==> src/rtl/uart_alu_host_pkg.sv <==
// rtl/uart_alu_host_pkg.sv - shared definitions for the UART ALU command link
//
// Purpose: state encoding of the host FSM, default widths, and the byte
//          order of a command frame (shared with the receiving interface).
// Ports:   none (package).
package uart_alu_host_pkg;

  localparam int N_DATA_DEF       = 8;
  localparam int NB_OPERATION_DEF = 6;

  // Position of each byte within a command frame.
  localparam int DATA_A  = 0;
  localparam int DATA_B  = 1;
  localparam int DATA_OP = 2;

  typedef enum logic [2:0] {
    ST_IDLE,
    ST_SEND_A,
    ST_WAIT_A,
    ST_SEND_B,
    ST_WAIT_B,
    ST_SEND_OP,
    ST_WAIT_OP,
    ST_WAIT_RES
  } state_t;

endpackage

==> src/rtl/uart_alu_host_timeout_counter.sv <==
// rtl/uart_alu_host_timeout_counter.sv - result wait timeout counter
//
// Purpose: counts enabled cycles and flags the terminal count
//          (TIMEOUT_CYCLES-1). Never wraps on its own in normal use: the
//          owner leaves the counting state on the terminal cycle.
// Ports:   i_clk, i_rst (async, active-high)
//          i_clear    - synchronous clear, has priority over i_enable
//          i_enable   - count this cycle
//          o_terminal - combinational, high while enabled at terminal count
module timeout_counter #(
  parameter int TIMEOUT_CYCLES = 1000000
) (
  input  logic i_clk,
  input  logic i_rst,
  input  logic i_clear,
  input  logic i_enable,
  output logic o_terminal
);

  localparam int W = (TIMEOUT_CYCLES > 1) ? $clog2(TIMEOUT_CYCLES) : 1;

  logic [W-1:0] count;

  always_ff @(posedge i_clk or posedge i_rst) begin
    if (i_rst) begin
      count <= '0;
    end else if (i_clear) begin
      count <= '0;
    end else if (i_enable) begin
      count <= count + W'(1);
    end
  end

  assign o_terminal = i_enable && (count == W'(TIMEOUT_CYCLES - 1));

endmodule

==> src/rtl/uart_alu_host.sv <==
// rtl/uart_alu_host.sv - host-side initiator for the UART ALU command link
//
// Purpose: on i_start captures (A, B, OP), sends them as three UART bytes in
//          order A, B, OP through the tx start/done handshake, then waits for
//          one result byte from the receiver or aborts on timeout.
// Ports:   i_clk, i_rst (async, active-high)
//          i_start, i_data_a, i_data_b, i_data_op - command request and operands
//          o_busy                                 - high outside IDLE
//          o_tx_data, o_tx_start, i_tx_done       - UART transmitter handshake
//          i_rx_data, i_rx_done                   - UART receiver word/strobe
//          o_result, o_result_valid               - result byte and its pulse
//          o_timeout                              - result wait aborted
//          o_parity_err                           - even parity failed on result
module uart_alu_host
  import uart_alu_host_pkg::*;
#(
  parameter int N_DATA         = N_DATA_DEF,
  parameter int PARITY_CHECK   = 0,
  parameter int NB_OPERATION   = NB_OPERATION_DEF,
  parameter int TIMEOUT_CYCLES = 1000000
) (
  input  logic                       i_clk,
  input  logic                       i_rst,
  input  logic                       i_start,
  input  logic [N_DATA-1:0]          i_data_a,
  input  logic [N_DATA-1:0]          i_data_b,
  input  logic [NB_OPERATION-1:0]    i_data_op,
  output logic                       o_busy,
  output logic [N_DATA-1:0]          o_tx_data,
  output logic                       o_tx_start,
  input  logic                       i_tx_done,
  input  logic [N_DATA+PARITY_CHECK-1:0] i_rx_data,
  input  logic                       i_rx_done,
  output logic [N_DATA-1:0]          o_result,
  output logic                       o_result_valid,
  output logic                       o_timeout,
  output logic                       o_parity_err
);

  state_t state, state_next;

  // Operand A goes straight into o_tx_data on the capture edge, so only B
  // and OP need their own holding registers.
  logic [N_DATA-1:0]       data_b_q;
  logic [NB_OPERATION-1:0] data_op_q;

  logic              load_cmd;
  logic              load_tx;
  logic [1:0]        tx_sel;
  logic [N_DATA-1:0] tx_next;
  logic              cnt_clear;
  logic              cnt_terminal;
  logic              take_result;
  logic              take_timeout;
  logic              parity_bad;

  timeout_counter #(
    .TIMEOUT_CYCLES(TIMEOUT_CYCLES)
  ) u_timeout (
    .i_clk     (i_clk),
    .i_rst     (i_rst),
    .i_clear   (cnt_clear),
    .i_enable  (state == ST_WAIT_RES),
    .o_terminal(cnt_terminal)
  );

  always_ff @(posedge i_clk or posedge i_rst) begin
    if (i_rst) begin
      state <= ST_IDLE;
    end else begin
      state <= state_next;
    end
  end

  always_comb begin
    state_next   = state;
    load_cmd     = 1'b0;
    load_tx      = 1'b0;
    tx_sel       = 2'(DATA_A);
    cnt_clear    = 1'b0;
    take_result  = 1'b0;
    take_timeout = 1'b0;
    case (state)
      ST_IDLE: begin
        if (i_start) begin
          load_cmd   = 1'b1;
          load_tx    = 1'b1;
          tx_sel     = 2'(DATA_A);
          state_next = ST_SEND_A;
        end
      end
      ST_SEND_A:  state_next = ST_WAIT_A;
      ST_WAIT_A: begin
        if (i_tx_done) begin
          load_tx    = 1'b1;
          tx_sel     = 2'(DATA_B);
          state_next = ST_SEND_B;
        end
      end
      ST_SEND_B:  state_next = ST_WAIT_B;
      ST_WAIT_B: begin
        if (i_tx_done) begin
          load_tx    = 1'b1;
          tx_sel     = 2'(DATA_OP);
          state_next = ST_SEND_OP;
        end
      end
      ST_SEND_OP: state_next = ST_WAIT_OP;
      ST_WAIT_OP: begin
        if (i_tx_done) begin
          cnt_clear  = 1'b1;
          state_next = ST_WAIT_RES;
        end
      end
      ST_WAIT_RES: begin
        // A result arriving on the terminal-count cycle beats the timeout.
        if (i_rx_done) begin
          take_result = 1'b1;
          state_next  = ST_IDLE;
        end else if (cnt_terminal) begin
          take_timeout = 1'b1;
          state_next   = ST_IDLE;
        end
      end
      default: state_next = ST_IDLE;
    endcase
  end

  always_comb begin
    case (tx_sel)
      2'(DATA_A): tx_next = i_data_a;
      2'(DATA_B): tx_next = data_b_q;
      default:    tx_next = N_DATA'(data_op_q);
    endcase
  end

  assign parity_bad = (PARITY_CHECK != 0) && (^i_rx_data);

  always_ff @(posedge i_clk or posedge i_rst) begin
    if (i_rst) begin
      data_b_q       <= '0;
      data_op_q      <= '0;
      o_tx_data      <= '0;
      o_result       <= '0;
      o_result_valid <= 1'b0;
      o_timeout      <= 1'b0;
      o_parity_err   <= 1'b0;
    end else begin
      o_result_valid <= take_result;
      o_parity_err   <= take_result && parity_bad;
      o_timeout      <= take_timeout;
      if (load_cmd) begin
        data_b_q  <= i_data_b;
        data_op_q <= i_data_op;
      end
      if (load_tx) begin
        o_tx_data <= tx_next;
      end
      if (take_result) begin
        o_result <= i_rx_data[N_DATA-1:0];
      end
    end
  end

  assign o_busy     = (state != ST_IDLE);
  assign o_tx_start = (state == ST_SEND_A) || (state == ST_SEND_B) ||
                      (state == ST_SEND_OP);

endmodule

==> config.mk <==
export PLATFORM = ihp-sg13g2
export DESIGN_NAME = uart_alu_host
export DESIGN_NICKNAME = d
export VERILOG_FILES = /design/src/rtl/uart_alu_host_pkg.sv /design/src/rtl/uart_alu_host_timeout_counter.sv /design/src/rtl/uart_alu_host.sv
export SDC_FILE = /design/constraint.sdc
export NUM_CORES = 1
export LEC_CHECK = 0
export CAP_MARGIN = 20
export CORE_MARGIN = 20
export CORE_UTILIZATION = 31
export DETAILED_ROUTE_END_ITERATION = 10
export DONT_BUFFER_PORTS = 1
export GPL_ROUTABILITY_DRIVEN = 0
export PLACE_DENSITY_LB_ADDON = 0.08
export SYNTH_ARGS = -nofsm -noshare
export SYNTH_HDL_FRONTEND = slang
export SYNTH_SLANG_ARGS = --single-unit
==> constraint.sdc <==
create_clock -name i_clk -period 2.7 [get_ports i_clk]
set_clock_uncertainty 0.05 [all_clocks]
set_input_delay 0 -clock i_clk [delete_from_list [all_inputs] [get_ports i_clk]]
set_output_delay 0 -clock i_clk [all_outputs]
set_load 0.05 [all_outputs]
# Yosys cells after proc, flatten, opt, wreduce, memory -nomap -nowiden
# Index checks and enable logic that the tools add are counted.
[op_classes]
addsub = 1
mul = 0
n_div = 0
n_lt_le_gt_ge = 0
n_eq_ne = 14
shift = 0
muxes = 23
bitwise_logic = 0
reduce_logical = 9
[op_table]
columns = ["cell", "count"]
rows = [
  ["$mux W20", 2],
  ["$pmux W3 S8", 1],
  ["$add A20 B1 Y20 const B", 1],
  ["$eq A20 B20 Y1 const B", 1],
  ["$mux W3", 6],
  ["$pmux W8 S2", 1],
  ["$eq A3 B3 Y1 const B", 4],
  ["$mux W1", 10],
  ["$ne A2 B2 Y1 const B", 4],
  ["$eq A3 B2 Y1 const B", 2],
  ["$reduce_and A5 Y1", 1],
  ["$pmux W2 S2", 1],
  ["$eq A3 B1 Y1 const B", 1],
  ["$logic_not A3 Y1", 1],
  ["$ne A3 B3 Y1 const B", 1],
  ["$reduce_bool A3 Y1", 1],
  ["$eq A2 B1 Y1 const B", 1],
  ["$logic_not A2 Y1", 1],
  ["$logic_or A1 B1 Y1", 2],
  ["$mux W2", 1],
  ["$pmux W1 S2", 1],
  ["$reduce_bool A2 Y1", 1],
  ["$reduce_or A2 Y1", 1],
  ["$logic_and A1 B1 Y1", 1],
]
[totals]
reg_bits = 55
latchBits = 0
ramBits = 0
rom_bits = 0
input_bits = 35
out_inout_bits = 21
word_cells = 55
mem_count = 0

# Logic depth before layout (Yosys ltp)
# Gate-level depths: netlist of run 1.
[logic_depth]
ltp_word = 5
depth_mapped = 8
ltp_nobuf = 5

# Cells and area by module
# Synthesis of run 1 repeated with hierarchy kept, for this count alone.
[hier_totals]
cells_unflattened = 244
hier_area_um2 = 4724.1
[by_module_without_submodules]
columns = ["module", "n_inst", "cells_each", "area_each_um2", "seq_area_each_um2"]
rows = [
  ["uart_alu_host", 1, 133, 2800.9, 1714.6],
  ["timeout_counter", 1, 111, 1923.3, 979.8],
]

# Worst setup path after synthesis of run 1
# No wires, ideal clock.
[synth_timing]
path_type = "flip-flop to flip-flop"
from = "register u_timeout.count[1]"
to = "register u_timeout.count[19]"
setup_time_ns = 0.122
arrival_time_ns = 1.067
required_time_ns = 2.528
setup_slack_ns = 1.461
path_stages_with_launch = 7
n_path_buf = 1
synth_period_minus_slack_ns = 1.239
cell_sequence = "dfrbpq_1 -> and4_1 -> buf_8 -> nand3_1 -> nor3_1 -> and2_1 -> mux2_1"
[synth_between]
elab_chain_len = 3
[synth_rtl]
columns = ["element", "line_no", "source"]
rows = [
  ["start: declaration", "uart_alu_host_timeout_counter.sv:22", "logic [W-1:0] count;"],
  ["start signal: assignment", "uart_alu_host_timeout_counter.sv:30", "count <= count + W'(1);"],
  ["$add A20 B1 Y20", "uart_alu_host_timeout_counter.sv:30", ""],
  ["$mux W20", "uart_alu_host_timeout_counter.sv:29", "end else if (i_enable) begin"],
  ["$mux W20", "uart_alu_host_timeout_counter.sv:27", "end else if (i_clear) begin"],
]
# Every way passes these cells. The select of a mux whose other input is x is not followed.
# A chain may end at the register's enable or synchronous reset.

# Worst setup path after layout of run 1
[layout_timing]
from = "register state[1]"
to = "register u_timeout.count[18]"
[layout_between]
elab_chain_len = 3
elab_cells_between_ends = 5
cone_classes = "2 x eq/ne; 2 x mux; 1 x reduce/logical"
[layout_rtl]
columns = ["element", "line_no", "source"]
rows = [
  ["start: declaration", "uart_alu_host.sv:40", "state_t state, state_next;"],
  ["start signal: assignment", "uart_alu_host.sv:71", "state <= state_next;"],
  ["$eq A3 B3 Y1", "uart_alu_host.sv:83", "case (state)"],
  ["$mux W1", "uart_alu_host.sv:83", ""],
  ["$mux W20 or $reduce_bool A2 Y1 (tied branches)", "-", ""],
]
# Several ways; a longest one is shown, not always the timed one.

==> impl_table.tex, run 1 <==
\begin{tabular}{lr}
\hline
Metric & Value \\
\hline
\multicolumn{2}{l}{\textbf{STA}} \\
\quad Relative slew slack & 81.5\% \\
\quad Fin. max-slew vios & 0 \\
\quad Post-route clock period utilization & 55.8\% \\
\quad Final count of negative-setup-slack endpoints & 0 \\
\quad Count of final hold-check violations & 0 \\
\quad Minimum clock period & 1510 ps \\
\quad Number of max-fanout violations in the final report & 0 \\
\quad Tightest Pin Transition & 464 ps \\
\quad Setup repair after global routing missed its margin & false \\
\quad Setup Total Neg Slack & 0 ps \\
\quad Max Fclk & 664 MHz \\
\multicolumn{2}{l}{\textbf{Floorplan}} \\
\quad Vertical die dimension & 164 um \\
\quad Die outline area & 27000 um2 \\
\quad Initial core utilization & 32.0\% \\
\quad Number of placed I/O pins & 56 \\
\quad Die Width & 164 um \\
\quad Count of inserted tapcells & 0 \\
\quad Placeable core region & 15000 um2 \\
\quad Std-Cell Rows & 32 \\
\multicolumn{2}{l}{\textbf{Drt}} \\
\quad Drt via density & 6.28 \\
\quad Number of nets with antenna violations after detailed routing & 0 \\
\quad Vias post-DR & 1939 \\
\quad Total length of routed wires & 9.21 mm \\
\quad Detailed Routing Iterations Pass 1 & 4 \\
\quad WL/cell & 29.8 um \\
\quad Final routed DRC violation total & 0 \\
\quad Initial DRC Count & 97 \\
\multicolumn{2}{l}{\textbf{Synth}} \\
\quad Register bit total from synthesis & 55 \\
\quad Synthesized netlist cell count & 260 \\
\quad Register area share after synthesis & 56.1\% \\
\quad Post-synthesis net count & 295 \\
\quad Post-synthesis instance area & 4800 um2 \\
\quad Syn Area/Cell & 18.5 um2 \\
\quad Synth warnings & 1 \\
\quad Count of unique library cells instantiated by Yosys & 27 \\
\multicolumn{2}{l}{\textbf{Clock network}} \\
\quad Resized cells post-CTS & 0 \\
\quad Insertion delay of the later-clocked pin in the worst-skew pair & 240 ps \\
\quad CTS tree & done \\
\quad Buffer levels on the longest clock path & 2 \\
\quad CTS clock-pin slew for the worst setup and hold paths & 50 ps \\
\quad H-tree depth reported by CTS & 3 \\
\quad Cts bufs inserted & 9 \\
\quad Buffer type at the clock tree root & sg13g2\_buf\_4 \\
\quad TritonCTS Sinks & 55 \\
\multicolumn{2}{l}{\textbf{Setup path}} \\
\quad Required arrival time at the worst endpoint & 2780 ps \\
\quad Arrival time of the worst setup path & 1580 ps \\
\quad Critical path type & flop to flop \\
\quad Minimum setup slack among reg-to-reg paths & 1190 ps \\
\quad Number of cells traversed by the worst register-to-register path & 7 \\
\quad Reg-to-reg critical path startpoint & state[1]\$\_DFFE\_PP0P\_ \\
\quad Type of element capturing the critical path & flop \\
\quad Highest net fanout along the worst path & 8 \\
\quad Element type at the critical path start & flop \\
\quad Capturing point of the worst reg2reg path & u\_timeout.count[18]\$\_DFFE\_PP0P\_ \\
\multicolumn{2}{l}{\textbf{Global routing}} \\
\quad GRT Overall Usage & 4.83\% \\
\quad Maximum number of pins on one net before global-route repair & 9 \\
\quad First-pass GRT wire length & 14.3 mm \\
\quad Gr ovfl total & 0 \\
\quad Number of antenna violations at the first check in global routing & 0 \\
\quad Vias in the first global route & 2156 \\
\multicolumn{2}{l}{\textbf{Power and ir drop}} \\
\quad Power density of the placed cells & 479 nW/um2 \\
\quad Max VDD drop & 6110 uV \\
\quad Static leakage & 622 nW \\
\multicolumn{2}{l}{\textbf{Cells and area}} \\
\quad Fraction of layout instances using a drive strength above 1 & 3.24\% \\
\quad Count of filler cells inserted in the layout & 942 \\
\quad Final core area utilization & 36.7\% \\
\quad Post-layout net count & 345 \\
\quad Post-Layout Cell Count & 309 \\
\quad Area added between synthesis and finish & 14.6\% \\
\quad Commonest non-fill, non-tap cells in the layout & sg13g2\_dfrbpq\_1, sg13g2\_dlygate4sd3\_1, sg13g2\_o21ai\_1 \\
\quad Count of antenna diodes in the layout & 0 \\
\quad Most common library cell in the layout ignoring fill and taps & sg13g2\_dfrbpq\_1 \\
\multicolumn{2}{l}{\textbf{Place}} \\
\quad Number of cells after detailed placement & 265 \\
\quad Port Buf Inserts & 0 \\
\quad Post-detailed-placement half-perimeter wirelength & 6.68 mm \\
\multicolumn{2}{l}{\textbf{Worst hold path}} \\
\quad Worst-case hold path end point & u\_timeout.count[6]\$\_DFFE\_PP0P\_ \\
\quad Count of cells along the worst hold path & 3 \\
\quad Tightest Hold Check Type & input pin to flop \\
\quad Startpoint of the tightest hold check path & i\_tx\_done \\
\multicolumn{2}{l}{\textbf{Run status}} \\
\quad Outcome & completed \\
\multicolumn{2}{l}{\textbf{Run}} \\
\quad Max\_cap viols & 0 \\
\hline
\end{tabular}
[per-stage QoR]
step	cell area [um2]	hold slack, ps	power (mW)	setup WS (ps)
2_1_floorplan	4800	5.85	2.19	1460
3_3_place_gp	4810	12.4	2.33	1190
3_5_place_dp	4810	16.0	2.32	1220
4_1_cts	5500	2.97	2.66	1190
5_1_grt	5500	2.62	2.78	1040
6_report	5500	12.5	2.63	1190
[where the power goes]
part,switching (mW),internal (mW)
clock network,0.178,0.124
logic,0.286,0.258
registers,0.315,1.47
total,0.779,1.85
[sequential cells by signal, summed over array words and instances (netlist names)]
name / cells
o_result_valid: 1
state: 3
data_b_q: 8
data_op_q: 6
o_result: 8
o_tx_data: 8
u_timeout.count: 20
o_timeout: 1
[critical path, stage by stage, from the launching register on]
cell and delay [ps]:
sg13g2_dfrbpq_1 190, sg13g2_buf_1 140, sg13g2_and2_1 140, sg13g2_nand2_1 170, sg13g2_buf_1 180, sg13g2_nor4_1 220
sg13g2_nand3_1 150, sg13g2_mux2_1 150
[synth_stat cells]
cell / number / share of area (%)
sg13g2_xor2_1: 1 / 0.30
sg13g2_dfrbpq_1: 55 / 56
sg13g2_nand2_1: 17 / 2.6
sg13g2_mux2_1: 27 / 10
sg13g2_nand4_1: 5 / 1.1
sg13g2_and2_1: 8 / 1.5
sg13g2_inv_1: 16 / 1.8
sg13g2_buf_8: 1 / 0.49
sg13g2_nor2b_1: 6 / 1.1
sg13g2_buf_2: 2 / 0.38
sg13g2_and3_1: 2 / 0.53
sg13g2_and4_1: 4 / 1.2
sg13g2_buf_1: 13 / 2.0
sg13g2_nand2b_1: 12 / 2.3
sg13g2_nor3_1: 2 / 0.38
sg13g2_tielo: 1 / 0.15
sg13g2_nor3_2: 1 / 0.34
sg13g2_a21o_1: 5 / 1.3
sg13g2_buf_4: 1 / 0.30
sg13g2_nor4_1: 3 / 0.68
sg13g2_o21ai_1: 31 / 5.9
sg13g2_a21oi_1: 11 / 2.1
sg13g2_or2_1: 1 / 0.19
sg13g2_nor2_1: 7 / 1.1
sg13g2_nand3b_1: 2 / 0.53
sg13g2_a22oi_1: 15 / 3.4
sg13g2_nand3_1: 11 / 2.1
[cells by family (layout without fill, tap and decap cells)]
group | count (synthesis) | after routing | share of synthesized area [%]
DFF | 55 | 55 | 56.1
AOI/OAI and AO/OA | 62 | 62 | 12.7
buffers and inverters | 33 | 82 | 4.95
muxes | 27 | 27 | 10.2
other | 1 | 1 | 0.151
and+or+nand+nor | 81 | 81 | 15.6
xor gates and xnor gates | 1 | 1 | 0.302
[how the worst max path moves through the flow]
| stage | end | depth (start not counted) | start | slack, ps |
|---|---|---|---|---|
| 3_5_place_dp | u_timeout.count[15]$_DFFE_PP0P_ | 7 | state[1]$_DFFE_PP0P_ | 1220 |
| 6_report | u_timeout.count[18]$_DFFE_PP0P_ | 7 | state[1]$_DFFE_PP0P_ | 1190 |
| 3_3_place_gp | state[1]$_DFFE_PP0P_ | 7 | state[2]$_DFFE_PP0P_ | 1190 |
| 4_1_cts | u_timeout.count[15]$_DFFE_PP0P_ | 7 | state[1]$_DFFE_PP0P_ | 1190 |
| 2_1_floorplan | u_timeout.count[19]$_DFFE_PP0P_ | 6 | u_timeout.count[1]$_DFFE_PP0P_ | 1460 |
| 5_1_grt | u_timeout.count[18]$_DFFE_PP0P_ | 7 | state[1]$_DFFE_PP0P_ | 1040 |
[cell type report]
cell class	instances	area [um2]	area share [%]
clock buffer	9	131	2.37
clock inverter	1	5.44	0.0989
inverter	16	87.1	1.58
multi-input combinational	171	1860	33.8
sequential	55	2690	49.0
tie	1	7.26	0.132
timing repair buffer	56	715	13.0
[metal layers]
layer / global-route usage, % / part of all wire [%] / routed length [um] / up-vias
Metal5: 0 / 0 / 0 / -
Metal3: 7.47 / 45 / 4170 / 4
Metal2: 12.4 / 55 / 5030 / 889
Metal4: 0 / 0.098 / 9 / 0
Metal1: - / - / - / 1046
[repair_timing]
item / CTS / global route
setup buffers: 0 / 0
hold endpoints to repair: 37 / 0
hold buffers: 34 / 0
Power figures use the tool's default switching activity.
==> inputs of run 2 (changes only) <==
- clock period: 2.7 -> 1.5 ns (I/O delays scaled with it)
==> run 2 against run 1 <==
  * Wire length up 2.9%
  * Flip-flop and latch count stayed put
  * Clock power is 77% higher
  * Fmax increased by 13%
  * Critical path type unchanged
  * Worst setup slack lost 1000 ps
  * Worst hold slack got worse by 4.1 ps
  * Non-clock buffer count is 9 higher
  * Critical path depth shrank 2
  * Via count is 2.6% higher
  * Final cell count up 2.9%
==> impl_table.tex, run 2 (synthesized netlist as in run 1, its figures left out) <==
\begin{tabular}{lr}
\hline
Metric & Value \\
\hline
\multicolumn{2}{l}{\textbf{Power and ir drop}} \\
\quad Power density of the placed cells & 855 nW/um2 (+79\%) \\
\quad Total power & 4.76 mW (+81\%) \\
\quad Max VDD drop & 6980 uV (+14\%) \\
\quad Static leakage & 616 nW (-1.1\%) \\
\multicolumn{2}{l}{\textbf{Cells and area}} \\
\quad Post-layout net count & 354 (+2.6\%) \\
\quad Post-Layout Cell Count & 318 (+2.9\%) \\
\quad Count of antenna diodes in the layout & 0 (unchanged) \\
\quad Count of filler cells inserted in the layout & 959 (+1.8\%) \\
\quad Fraction of layout instances using a drive strength above 1 & 3.77\% (+0.54 points) \\
\quad Register with the highest flop count & u\_timeout.count \\
\quad Most common library cell in the layout ignoring fill and taps & sg13g2\_dfrbpq\_1 \\
\quad Commonest non-fill, non-tap cells in the layout & sg13g2\_dfrbpq\_1, sg13g2\_dlygate4sd3\_1, sg13g2\_o21ai\_1, sg13g2\_buf\_1, sg13g2\_mux2\_1 \\
\quad Sequential cell area & 2690 um2 (unchanged) \\
\quad Area added between synthesis and finish & 15.9\% \\
\quad Area taken by multi-input logic gates & 1870 um2 (+0.39\%) \\
\quad Flip-flop count of the largest register after layout & 20 (unchanged) \\
\multicolumn{2}{l}{\textbf{Setup path}} \\
\quad Element type at the critical path start & flop \\
\quad CP max-delay cell & sg13g2\_nor4\_1 \\
\quad Highest net fanout along the worst path & 5 (-3) \\
\quad Minimum setup slack among reg-to-reg paths & 170 ps (-1030 ps) \\
\quad Number of cells traversed by the worst register-to-register path & 5 (-2) \\
\quad Worst path cell trace & and2\_1, nand4\_1, nor4\_1, nand3\_1, mux2\_1 \\
\quad Required arrival time at the worst endpoint & 1570 ps (-1210 ps) \\
\quad Highest cell delay on the worst timing path & 260 ps (+40 ps) \\
\quad Arrival time of the worst setup path & 1400 ps (-180 ps) \\
\quad Critical path type & flop to flop \\
\quad Capturing point of the worst reg2reg path & u\_timeout.count[18]\$\_DFFE\_PP0P\_ \\
\quad Type of element capturing the critical path & flop \\
\quad Reg-to-reg critical path startpoint & u\_timeout.count[9]\$\_DFFE\_PP0P\_ \\
\multicolumn{2}{l}{\textbf{Clock network}} \\
\quad H-tree depth reported by CTS & 3 (unchanged) \\
\quad Setup Fix Bufs, Post-CTS & 0 (unchanged) \\
\quad TritonCTS Sinks & 55 (unchanged) \\
\quad CTS tree & done \\
\quad Buffer levels on the longest clock path & 2 (unchanged) \\
\quad Buffer type at the clock tree root & sg13g2\_buf\_4 \\
\quad Insertion delay of the later-clocked pin in the worst-skew pair & 240 ps (about the same) \\
\quad Cts bufs inserted & 9 (unchanged) \\
\quad CTS clock-pin slew for the worst setup and hold paths & 50 ps (about the same) \\
\multicolumn{2}{l}{\textbf{Drt}} \\
\quad Number of nets with antenna violations after detailed routing & 0 (unchanged) \\
\quad Initial DRC Count & 69 (-29\%) \\
\quad Final routed DRC violation total & 0 (unchanged) \\
\quad Metal4 Wirelength & 90 um (+900\%) \\
\quad Total routed wire length on the Metal2 layer & 5.34 mm (+6.1\%) \\
\quad Total length of routed wires & 9.48 mm (+2.9\%) \\
\quad Sum of Metal3 wire segment lengths after detailed routing & 4.05 mm (-2.9\%) \\
\quad WL/cell & 29.8 um (about the same) \\
\quad Vias post-DR & 1989 (+2.6\%) \\
\quad Drt via density & 6.25 (-0.32\%) \\
\quad Detailed Routing Iterations Pass 1 & 4 (unchanged) \\
\multicolumn{2}{l}{\textbf{Global routing}} \\
\quad Maximum number of pins on one net before global-route repair & 9 (unchanged) \\
\quad Global Route Metal3 Usage & 7.59\% (+0.12 points) \\
\quad Gr ovfl total & 0 (unchanged) \\
\quad Busiest grt layer & Metal2 \\
\quad Metal4 usage in global routing & 0\% (unchanged) \\
\quad First-pass GRT wire length & 14.8 mm (+3.1\%) \\
\quad GRT Overall Usage & 4.99\% (+0.17 points) \\
\quad Number of antenna violations at the first check in global routing & 0 (unchanged) \\
\quad Vias in the first global route & 2131 (-1.2\%) \\
\quad Global-route Metal2 utilization & 13.0\% (+0.61 points) \\
\multicolumn{2}{l}{\textbf{Place}} \\
\quad Pre-CTS worst setup slack & 181 ps (-1040 ps) \\
\quad Number of cells after detailed placement & 275 (+3.8\%) \\
\quad Post-detailed-placement half-perimeter wirelength & 6.90 mm (+3.3\%) \\
\quad Port Buf Inserts & 0 (unchanged) \\
\multicolumn{2}{l}{\textbf{STA}} \\
\quad Final count of negative-setup-slack endpoints & 0 (unchanged) \\
\quad Setup repair after global routing missed its margin & false \\
\quad Crit path setup slack, layout & 167 ps (-1030 ps) \\
\quad Tightest Pin Transition & 327 ps (-137 ps) \\
\quad Fin. max-slew vios & 0 (unchanged) \\
\quad Minimum clock period & 1330 ps (-173 ps) \\
\quad Relative slew slack & 87.0\% (+5.5 points) \\
\quad Max Fclk & 750 MHz (+13\%) \\
\quad Hold Worst Slack & 8.49 ps (-4.06 ps) \\
\quad Post-route clock period utilization & 88.9\% (+33 points) \\
\quad Count of final hold-check violations & 0 (unchanged) \\
\quad Number of max-fanout violations in the final report & 0 (unchanged) \\
\quad Setup Total Neg Slack & 0 ps (unchanged) \\
\multicolumn{2}{l}{\textbf{Run}} \\
\quad Max\_cap viols & 0 (unchanged) \\
\multicolumn{2}{l}{\textbf{Floorplan}} \\
\quad Initial core utilization & 32.0\% (unchanged) \\
\quad Placeable core region & 15000 um2 (unchanged) \\
\quad Count of inserted tapcells & 0 (unchanged) \\
\quad Die outline area & 27000 um2 (unchanged) \\
\quad Std-Cell Rows & 32 (unchanged) \\
\quad Vertical die dimension & 164 um (unchanged) \\
\quad Die Width & 164 um (unchanged) \\
\quad Number of placed I/O pins & 56 (unchanged) \\
\multicolumn{2}{l}{\textbf{Worst hold path}} \\
\quad Tightest Hold Check Type & input pin to asynchronous set/reset pin \\
\multicolumn{2}{l}{\textbf{Run status}} \\
\quad Outcome & completed \\
\hline
\end{tabular}
==> run 2: changes by cell type in the layout (fill, tap and decap cells not counted), sizes merged <==
cell / previous run / this run
buf: 31 / 41
dlygate4sd3: 34 / 33
==> run 2: routing by layer <==
| layer | share of wire [%] | vias up |
|---|---|---|
| Metal5 | 0 | - |
| Metal4 | 0.95 | 0 |
| Metal3 | 43 | 16 |
| Metal2 | 56 | 904 |
| Metal1 | - | 1069 |
==> run 2: power breakdown <==
group	switching [mW]	internal, mW
logic	0.520	0.485
clock network	0.313	0.224
registers	0.571	2.65
==> run 2: metrics by stage <==
step	area [um2]	util (%)
after CTS	5560	37.1
after global routing	5570	37.2
after detailed placement	4880	32.6
after global placement	4880	32.6
final	5570	37.2
after floorplan	4800	-
==> run 2: final cells by class <==
class	count	area share, %
Sequential cell	55	48.4
Multi-Input combinational cell	171	33.6
Timing Repair Buffer	65	13.9
Clock buffer	9	2.35
Inverter	16	1.56
Tie cell	1	0.130
Clock inverter	1	0.0978
==> run 2: worst max-delay path by stage <==
stage	from	endpoint	slack, ps	cells after the start
after floorplan	u_timeout.count[1]$_DFFE_PP0P_	u_timeout.count[19]$_DFFE_PP0P_	260	6
after detailed placement	u_timeout.count[1]$_DFFE_PP0P_	u_timeout.count[17]$_DFFE_PP0P_	180	5
after CTS	u_timeout.count[1]$_DFFE_PP0P_	u_timeout.count[17]$_DFFE_PP0P_	160	5
after global routing	u_timeout.count[1]$_DFFE_PP0P_	u_timeout.count[18]$_DFFE_PP0P_	10	5
final	u_timeout.count[9]$_DFFE_PP0P_	u_timeout.count[18]$_DFFE_PP0P_	170	5
after global placement	u_timeout.count[1]$_DFFE_PP0P_	u_timeout.count[17]$_DFFE_PP0P_	190	5
==> run 2: critical path: cells and delay by family (launching register included) <==
family | cells | cell delay [ps]
flip-flops | 1 | 230
AND/OR/NAND/NOR | 4 | 790
multiplexers | 1 | 150
==> run 2: what timing repair did <==
action	CTS	global route
resized for setup	0	1
hold buffers	33	0
hold endpoints to repair	35	0
setup endpoints to repair	0	1
==> inputs of run 3 (changes only) <==
- CAP_MARGIN: 20 -> 30
- RECOVER_POWER: default -> 100
==> run 3 against run 2 <==
  * Core utilization barely moved
  * Wire length is essentially flat
  * Clock power is essentially flat
  * Worst setup slack did not move
  * Power about the same
  * Largest power group unchanged
==> impl_table.tex, run 3 (synthesized netlist as in run 1, its figures left out) <==
\begin{tabular}{lr}
\hline
Metric & Value \\
\hline
\multicolumn{2}{l}{\textbf{Run status}} \\
\quad Outcome & completed \\
\multicolumn{2}{l}{\textbf{Drt}} \\
\quad Drt via density & 6.25 (unchanged) \\
\quad Initial DRC Count & 69 (unchanged) \\
\quad Final routed DRC violation total & 0 (unchanged) \\
\quad Number of nets with antenna violations after detailed routing & 0 (unchanged) \\
\quad Detailed Routing Iterations Pass 1 & 4 (unchanged) \\
\quad Vias post-DR & 1989 (unchanged) \\
\quad WL/cell & 29.8 um (about the same) \\
\quad Total length of routed wires & 9.47 mm (about the same) \\
\multicolumn{2}{l}{\textbf{STA}} \\
\quad Number of max-fanout violations in the final report & 0 (unchanged) \\
\quad Fin. max-slew vios & 0 (unchanged) \\
\quad Relative slew slack & 87.0\% (unchanged) \\
\quad Post-route clock period utilization & 88.9\% (unchanged) \\
\quad Final count of negative-setup-slack endpoints & 0 (unchanged) \\
\quad Max Fclk & 750 MHz (unchanged) \\
\quad Tightest Pin Transition & 327 ps (unchanged) \\
\quad Setup Total Neg Slack & 0 ps (unchanged) \\
\quad Count of final hold-check violations & 0 (unchanged) \\
\quad Minimum clock period & 1330 ps (unchanged) \\
\quad Crit path setup slack, layout & 167 ps (unchanged) \\
\quad Hold Worst Slack & 16.7 ps (+8.17 ps) \\
\quad Setup repair after global routing missed its margin & false \\
\multicolumn{2}{l}{\textbf{Global routing}} \\
\quad Global Route Metal3 Usage & 7.59\% (unchanged) \\
\quad Number of antenna violations at the first check in global routing & 0 (unchanged) \\
\quad Busiest grt layer & Metal2 \\
\quad Maximum number of pins on one net before global-route repair & 9 (unchanged) \\
\quad Metal4 usage in global routing & 0\% (unchanged) \\
\quad GRT Overall Usage & 4.99\% (unchanged) \\
\quad Global-route Metal2 utilization & 13.0\% (unchanged) \\
\quad First-pass GRT wire length & 14.8 mm (unchanged) \\
\quad Gr ovfl total & 0 (unchanged) \\
\quad Vias in the first global route & 2131 (unchanged) \\
\multicolumn{2}{l}{\textbf{Cells and area}} \\
\quad Register with the highest flop count & u\_timeout.count \\
\quad Most common library cell in the layout ignoring fill and taps & sg13g2\_dfrbpq\_1 \\
\quad Post-layout net count & 354 (unchanged) \\
\quad Post-Layout Cell Count & 318 (unchanged) \\
\quad Fraction of layout instances using a drive strength above 1 & 3.46\% (-0.31 points) \\
\quad Commonest non-fill, non-tap cells in the layout & sg13g2\_dfrbpq\_1, sg13g2\_dlygate4sd3\_1, sg13g2\_buf\_1 \\
\quad Cell area after layout & 5560 um2 (about the same) \\
\quad Area added between synthesis and finish & 15.9\% (about the same) \\
\quad Flip-flop count of the largest register after layout & 20 (unchanged) \\
\quad Final core area utilization & 37.1\% (about the same) \\
\quad Count of antenna diodes in the layout & 0 (unchanged) \\
\multicolumn{2}{l}{\textbf{Power and ir drop}} \\
\quad Static leakage & 615 nW (about the same) \\
\quad Max VDD drop & 6980 uV (about the same) \\
\quad Total power & 4.76 mW (about the same) \\
\quad Power density of the placed cells & 856 nW/um2 (about the same) \\
\multicolumn{2}{l}{\textbf{Clock network}} \\
\quad Buffer type at the clock tree root & sg13g2\_buf\_4 \\
\quad Cts bufs inserted & 9 (unchanged) \\
\quad Insertion delay of the later-clocked pin in the worst-skew pair & 240 ps (about the same) \\
\quad TritonCTS Sinks & 55 (unchanged) \\
\quad CTS clock-pin slew for the worst setup and hold paths & 50 ps (about the same) \\
\quad H-tree depth reported by CTS & 3 (unchanged) \\
\quad CTS tree & done \\
\quad Buffer levels on the longest clock path & 2 (unchanged) \\
\multicolumn{2}{l}{\textbf{Setup path}} \\
\quad Reg-to-reg critical path startpoint & u\_timeout.count[9]\$\_DFFE\_PP0P\_ \\
\quad Element type at the critical path start & flop \\
\quad Launching instance or port of the critical path & u\_timeout.count[9]\$\_DFFE\_PP0P\_ \\
\quad CP max-delay cell & sg13g2\_nor4\_1 \\
\quad Endpoint of the worst setup timing path & u\_timeout.count[18]\$\_DFFE\_PP0P\_ \\
\quad Number of cells traversed by the worst register-to-register path & 5 (unchanged) \\
\quad Critical path type & flop to flop \\
\quad Minimum setup slack among reg-to-reg paths & 170 ps (about the same) \\
\quad Capturing point of the worst reg2reg path & u\_timeout.count[18]\$\_DFFE\_PP0P\_ \\
\quad Worst path cell trace & and2\_1, nand4\_1, nor4\_1, nand3\_1, mux2\_1 \\
\quad Required arrival time at the worst endpoint & 1570 ps (about the same) \\
\quad Highest net fanout along the worst path & 5 (unchanged) \\
\quad Highest cell delay on the worst timing path & 260 ps (about the same) \\
\quad Type of element capturing the critical path & flop \\
\quad Arrival time of the worst setup path & 1400 ps (about the same) \\
\multicolumn{2}{l}{\textbf{Floorplan}} \\
\quad Number of placed I/O pins & 56 (unchanged) \\
\quad Placeable core region & 15000 um2 (unchanged) \\
\quad Initial core utilization & 32.0\% (unchanged) \\
\quad Die outline area & 27000 um2 (unchanged) \\
\quad Count of inserted tapcells & 0 (unchanged) \\
\quad Std-Cell Rows & 32 (unchanged) \\
\quad Die Width & 164 um (unchanged) \\
\quad Vertical die dimension & 164 um (unchanged) \\
\multicolumn{2}{l}{\textbf{Place}} \\
\quad Port Buf Inserts & 0 (unchanged) \\
\quad Pre-CTS worst setup slack & 181 ps (unchanged) \\
\quad Post-detailed-placement half-perimeter wirelength & 6.90 mm (unchanged) \\
\quad Placed Area & 4880 um2 (unchanged) \\
\quad Number of cells after detailed placement & 275 (unchanged) \\
\multicolumn{2}{l}{\textbf{Run}} \\
\quad Max\_cap viols & 0 (unchanged) \\
\multicolumn{2}{l}{\textbf{Worst hold path}} \\
\quad Tightest Hold Check Type & input pin to flop \\
\hline
\end{tabular}
==> run 3: worst min-delay path by stage <==
| stage | from | end | slack, ps | cells past startpoint |
|---|---|---|---|---|
| finish | i_tx_done | state[0]$_DFFE_PP0P_ | 20 | 3 |
| global route | i_tx_done | state[0]$_DFFE_PP0P_ | 9 | 3 |
| CTS | i_rst | data_op_q[0]$_DFFE_PP0P_ | 9 | 2 |
| detailed placement | i_rx_done | o_timeout$_DFF_PP0_ | 10 | 1 |
| global placement | i_rx_done | o_timeout$_DFF_PP0_ | 20 | 1 |
| floorplan | i_rx_done | o_timeout$_DFF_PP0_ | 6 | 1 |
==> run 3: metal layers <==
layer   vias up  routed length, um  part of all wire [%]
Metal4        0                 90                  0.95
Metal2      904               5330                    56
Metal1     1069                  -                     -
Metal5        -                  0                     0
Metal3       16               4050                    43
==> run 3: critical path, delay by kind of cell, from the launching register on <==
kind	cells	cell delay, ps
AND/OR/NAND/NOR	4	790
flip-flops	1	230
multiplexers	1	150
==> run 3: report_power, final <==
group	internal, mW	switching [mW]	total (mW)
clock	0.224	0.313	0.537
sequential	2.65	0.571	3.22
combinational	0.485	0.520	1.00
==> run 3: cell type report <==
type,instances,area (um2)
multi-input cells,171,1870
clock inverters,1,5.44
clock buffers,9,131
inverters,16,87.1
repair buffers,65,771
fillers,960,9410
flip-flops and latches,55,2690
tie cells,1,7.26
==> run 3: repair_timing <==
action	CTS	global route
setup buffers	0	0
endpoints found under the hold margin	35	0
hold buffers	33	0
endpoints found under the setup margin	0	1
gates resized for setup	0	1
